**config.mk**
```make
export PLATFORM = ihp-sg13g2
export DESIGN_NAME = multicycle_control
export DESIGN_NICKNAME = d
export VERILOG_FILES = /design/src/rtl/multicycle_control.sv
export SDC_FILE = /design/constraint.sdc
export NUM_CORES = 1
export LEC_CHECK = 0
export ABC_AREA = 1
export BUFFER_PORTS_ARGS = -buffer_cell sg13g2_buf_4
export CORE_UTILIZATION = 57
export DETAILED_ROUTE_END_ITERATION = 16
export GPL_ROUTABILITY_DRIVEN = 0
export PLACE_DENSITY = 0.87
export SYNTH_ARGS = -nofsm -noshare
export SYNTH_HDL_FRONTEND = slang
export SYNTH_SLANG_ARGS = --single-unit
```
**constraint.sdc**
```tcl
create_clock -name clk -period 2.2 [get_ports clk]
set_clock_uncertainty 0.05 [all_clocks]
set_input_delay 0.22 -clock clk [delete_from_list [all_inputs] [get_ports clk]]
set_output_delay 0.22 -clock clk [all_outputs]
set_load 0.01 [all_outputs]
```
**src/rtl/multicycle_control.sv**
```systemverilog
// Main control FSM for the multicycle MIPS datapath.
// Moore output decode, memory ready handshake, illegal-op flag, retire counter.
module multicycle_control #(
  parameter int CNT_W = 32
) (
  input  logic             clk,
  input  logic             reset_n,
  input  logic [5:0]       op,
  input  logic             zero,
  input  logic             mem_ready,
  output logic             mem_req,
  output logic             iord,
  output logic             memwrite,
  output logic             irwrite,
  output logic             pcen,
  output logic             regwrite,
  output logic             regdst,
  output logic             memtoreg,
  output logic             alusrca,
  output logic [1:0]       alusrcb,
  output logic [1:0]       pcsrc,
  output logic [1:0]       aluop,
  output logic             illegal,
  output logic [CNT_W-1:0] instret
);

  typedef enum logic [3:0] {
    S_FETCH,
    S_DECODE,
    S_MEMADR,
    S_MEMRD,
    S_MEMWB,
    S_MEMWR,
    S_EXEC,
    S_ALUWB,
    S_BRANCH,
    S_ADDIEX,
    S_ADDIWB,
    S_JUMP
  } state_e;

  localparam logic [5:0] OP_LW   = 6'b100011;
  localparam logic [5:0] OP_SW   = 6'b101011;
  localparam logic [5:0] OP_R    = 6'b000000;
  localparam logic [5:0] OP_BEQ  = 6'b000100;
  localparam logic [5:0] OP_ADDI = 6'b001000;
  localparam logic [5:0] OP_J    = 6'b000010;

  state_e           state_q, state_d;
  logic [CNT_W-1:0] instret_q, instret_d;
  logic             retire;
  logic             bad_op;

  logic             mem_req_c;
  logic             memwrite_c;
  logic             irwrite_c;
  logic             regwrite_c;
  logic             pcwrite_c;
  logic             branch_c;

  // Next state, retirement and illegal-opcode detection.
  always_comb begin
    state_d = state_q;
    retire  = 1'b0;
    bad_op  = 1'b0;
    unique case (state_q)
      S_FETCH: begin
        if (mem_ready) state_d = S_DECODE;
      end
      S_DECODE: begin
        unique case (op)
          OP_LW,
          OP_SW:   state_d = S_MEMADR;
          OP_R:    state_d = S_EXEC;
          OP_BEQ:  state_d = S_BRANCH;
          OP_ADDI: state_d = S_ADDIEX;
          OP_J:    state_d = S_JUMP;
          default: begin
            bad_op  = 1'b1;
            state_d = S_FETCH;
          end
        endcase
      end
      S_MEMADR: begin
        state_d = (op == OP_SW) ? S_MEMWR : S_MEMRD;
      end
      S_MEMRD: begin
        if (mem_ready) state_d = S_MEMWB;
      end
      S_MEMWB: begin
        state_d = S_FETCH;
        retire  = 1'b1;
      end
      S_MEMWR: begin
        if (mem_ready) begin
          state_d = S_FETCH;
          retire  = 1'b1;
        end
      end
      S_EXEC: begin
        state_d = S_ALUWB;
      end
      S_ALUWB: begin
        state_d = S_FETCH;
        retire  = 1'b1;
      end
      S_BRANCH: begin
        state_d = S_FETCH;
        retire  = 1'b1;
      end
      S_ADDIEX: begin
        state_d = S_ADDIWB;
      end
      S_ADDIWB: begin
        state_d = S_FETCH;
        retire  = 1'b1;
      end
      S_JUMP: begin
        state_d = S_FETCH;
        retire  = 1'b1;
      end
      default: begin
        state_d = S_FETCH;
      end
    endcase
    instret_d = retire ? instret_q + CNT_W'(1) : instret_q;
  end

  // Moore datapath control decode; only memory strobes see mem_ready.
  always_comb begin
    mem_req_c  = 1'b0;
    memwrite_c = 1'b0;
    irwrite_c  = 1'b0;
    regwrite_c = 1'b0;
    pcwrite_c  = 1'b0;
    branch_c   = 1'b0;
    iord       = 1'b0;
    regdst     = 1'b0;
    memtoreg   = 1'b0;
    alusrca    = 1'b0;
    alusrcb    = 2'b00;
    pcsrc      = 2'b00;
    aluop      = 2'b00;
    unique case (state_q)
      S_FETCH: begin
        mem_req_c = 1'b1;
        alusrcb   = 2'b01;
        irwrite_c = mem_ready;
        pcwrite_c = mem_ready;
      end
      S_DECODE: begin
        alusrcb = 2'b11;
      end
      S_MEMADR: begin
        alusrca = 1'b1;
        alusrcb = 2'b10;
      end
      S_MEMRD: begin
        mem_req_c = 1'b1;
        iord      = 1'b1;
      end
      S_MEMWB: begin
        memtoreg   = 1'b1;
        regwrite_c = 1'b1;
      end
      S_MEMWR: begin
        mem_req_c  = 1'b1;
        iord       = 1'b1;
        memwrite_c = mem_ready;
      end
      S_EXEC: begin
        alusrca = 1'b1;
        aluop   = 2'b10;
      end
      S_ALUWB: begin
        regdst     = 1'b1;
        regwrite_c = 1'b1;
      end
      S_BRANCH: begin
        alusrca  = 1'b1;
        aluop    = 2'b01;
        pcsrc    = 2'b01;
        branch_c = 1'b1;
      end
      S_ADDIEX: begin
        alusrca = 1'b1;
        alusrcb = 2'b10;
      end
      S_ADDIWB: begin
        regwrite_c = 1'b1;
      end
      S_JUMP: begin
        pcsrc     = 2'b10;
        pcwrite_c = 1'b1;
      end
      default: begin
        alusrcb = 2'b01;
      end
    endcase
  end

  // Strobes are held low for the whole time reset is asserted.
  always_comb begin
    mem_req  = reset_n & mem_req_c;
    memwrite = reset_n & memwrite_c;
    irwrite  = reset_n & irwrite_c;
    regwrite = reset_n & regwrite_c;
    pcen     = reset_n & (pcwrite_c | (branch_c & zero));
    illegal  = reset_n & bad_op;
    instret  = instret_q;
  end

  // State and retire counter registers.
  always_ff @(posedge clk or negedge reset_n) begin
    if (!reset_n) begin
      state_q   <= S_FETCH;
      instret_q <= '0;
    end else begin
      state_q   <= state_d;
      instret_q <= instret_d;
    end
  end

endmodule

```
==> impl_metrics.toml <==
[run_status]
status = "finished, final reports clean"

[place]
dp.final_hpwl_mm = 5.33
io_buffers = 57

[detailed_routing]
routedWlPerCell_um = 21.6
vias = 1556
ant_nets = 0
wl_metal3_mm = 2.45
wl_metal4_um = 91
drt_iter0_drc = 54
wl_metal2_mm = 3.74
first_pass_iters = 4
drc = 0
vias_per_cell = 5.35
wirelength_mm = 6.28

[synth]
synth_warnings = 1
synth_most_common_cell = "dfrbpq_1"
synth-seq-area-share_pct = 51.2
ys_top_cells_by_area = "dfrbpq_1, xnor2_1, inv_1"
yosys.area.top_type_share_pct = 51.2
netlist_area_um2 = 3440
netlist_top_cells_count = "dfrbpq_1, inv_1, nand2_1"
synthFlopType = "dfrbpq_1"
yosysTopAreaCell = "dfrbpq_1"
synthCells = 218
postSynthAreaPerCell_um2 = 15.8
synth_fp_nets = 228
synth-seq-cells = 36
ys_types = 28

[critical_path]
startpoint_type = "flop"
r2r-end = "instret[24]$_DFFE_PN0P_"
ff2ff_path_depth = 12
critPathMaxFanout = 7
setup.worst_path.start = "state_q[2]$_DFFE_PN0P_"
endpoint = "instret[24]$_DFFE_PN0P_"
path_class = "reg -> reg"
r2r-start = "state_q[2]$_DFFE_PN0P_"
end_kind = "flop"
reg2reg_slack_ps = 460
cp.required_ps = 2240
arrival_ps = 1780

[floorplanning]
core_area_um2 = 5840
dieArea_um2 = 12700
io_pins = 58
dieHeight_um = 113
fp.dieW_um = 113
num_rows = 20
start_util_pct = 58.9
tap_cells = 0

[finish]
area_growth_pct = 28.9
multiInputGateArea_um2 = 1450
n_fill_cell = 250
num-nets-final = 299
register_area_um2 = 1760
drive_above_1_share_pct = 29.6
num_antenna_cells = 0

[timing]
timing.fmax_mhz = 576
holdWs_ps = 173
tns_ps = 0
setup_violations = 0
slew_headroom_pct = 89.0
fin_crit_sh_pct = 79.0
fanout_violations = 0
period_minus_slack_ps = 1740
rsz0062_at_grt = "no"
hold_viol_final = 0
tightest_slew_ps = 276
final_max_slew_viol_count = 0

[clock_network]
cts_resized = 0
cts_made_buffers = 9
cts_tree = "done"
ctsHoldBuffers = 0
cts_max_path_buffers = 2
h-tree-depth = 3
path_clk_slew_ps = 40
clock_sinks = 36
cts_setup_buffers = 0
clock-root-buffer = "buf_4"
clock_latency_ps = 210

[global_routing]
antenna_found_initial = 0
grt_max_degree = 9
grt_pass1_wl_mm = 10.3
grt_use_total_pct = 7.31
overflow = 0
grt_pass1_vias = 1630

[min_path]
worstHoldPathType = "in -> async"

[pwr]
p_leak_nw = 122
peakVddDrop_mv = 5.51
powerDensity_nw_per_um2 = 403

[run]
cap_violations = 0
[placed cells by master (no fill, tap or decap), drive strengths merged]
cell type	synthesis	final
a21oi	14	14
a221oi	2	2
a22oi	1	1
and2	2	2
and3	2	2
buf	2	71
dfrbpq	36	36
inv	36	40
nand2	27	27
nand2b	2	2
nand3	14	14
nand3b	3	3
nand4	3	3
nor2	27	27
nor2b	9	9
nor3	10	10
nor4	2	2
o21ai	2	2
xnor2	19	19
xor2	5	5
[metal layers]
| metal | global-route usage [%] | share of wire, % | up-vias |
|---|---|---|---|
| Metal1 | - | - | 868 |
| Metal2 | 20.5 | 59 | 666 |
| Metal3 | 10.1 | 39 | 22 |
| Metal4 | 0 | 1.4 | 0 |
| Metal5 | 0 | 0 | - |
[worst min-delay path by stage]
stage                              end  slack, ps  depth (start not counted)
6_report        instret[2]$_DFFE_PN0P_        170                          1
5_1_grt         instret[1]$_DFFE_PN0P_        160                          1
4_1_cts         instret[1]$_DFFE_PN0P_        170                          1
3_5_place_dp   instret[31]$_DFFE_PN0P_        230                          1
3_3_place_gp   instret[31]$_DFFE_PN0P_        220                          1
2_1_floorplan  instret[31]$_DFFE_PN0P_        240                          1
[through the flow]
step	setup WS, ps	std cells	area [µm²]	util (%)	total power [mW]
6_report	463	291	4440	76.0	1.79
5_1_grt	259	291	4440	76.0	1.88
4_1_cts	497	291	4440	76.0	1.80
3_5_place_dp	509	278	4290	73.4	1.51
3_3_place_gp	605	278	4290	73.4	1.50
2_1_floorplan	705	218	3440	-	1.28
[final cells by class]
class,count,area share [%]
sequential,36,39.7
multi-input combinational,144,32.6
clock inverter,4,0.491
inverter,36,4.78
clock buffer,9,2.94
timing repair buffer,62,19.5
[report_power, final]
part	switching, mW	internal, mW	total [mW]
logic	0.240	0.226	0.466
registers	0.0573	0.968	1.03
clock network	0.144	0.155	0.299
[critical path, cell delays in order (launching register included)]
cell and delay [ps]:
dfrbpq_1 250, inv_2 80, nor2_2 80, nand3_1 110, nand3_1 160, nand3_1 200
inv_2 70, nand2b_2 70, nor3_2 110, nand3_1 170, nor2b_2 130, nand2_2 60
xnor2_1 90
[flip-flops by register name, summed over array words and instances (netlist names)]
name	count
instret	32
state_q	4
[cells by family (layout without fill, tap and decap cells)]
group / after synthesis / in the layout / share of synthesized area [%]
AOI/OAI and AO/OA: 19 / 19 / 5.37
xor gates and xnor gates: 24 / 24 / 10.1
buffers and inverters: 38 / 111 / 6.80
DFF: 36 / 36 / 51.2
and+or+nand+nor: 101 / 101 / 26.5
(Power assumes the default switching activity.)
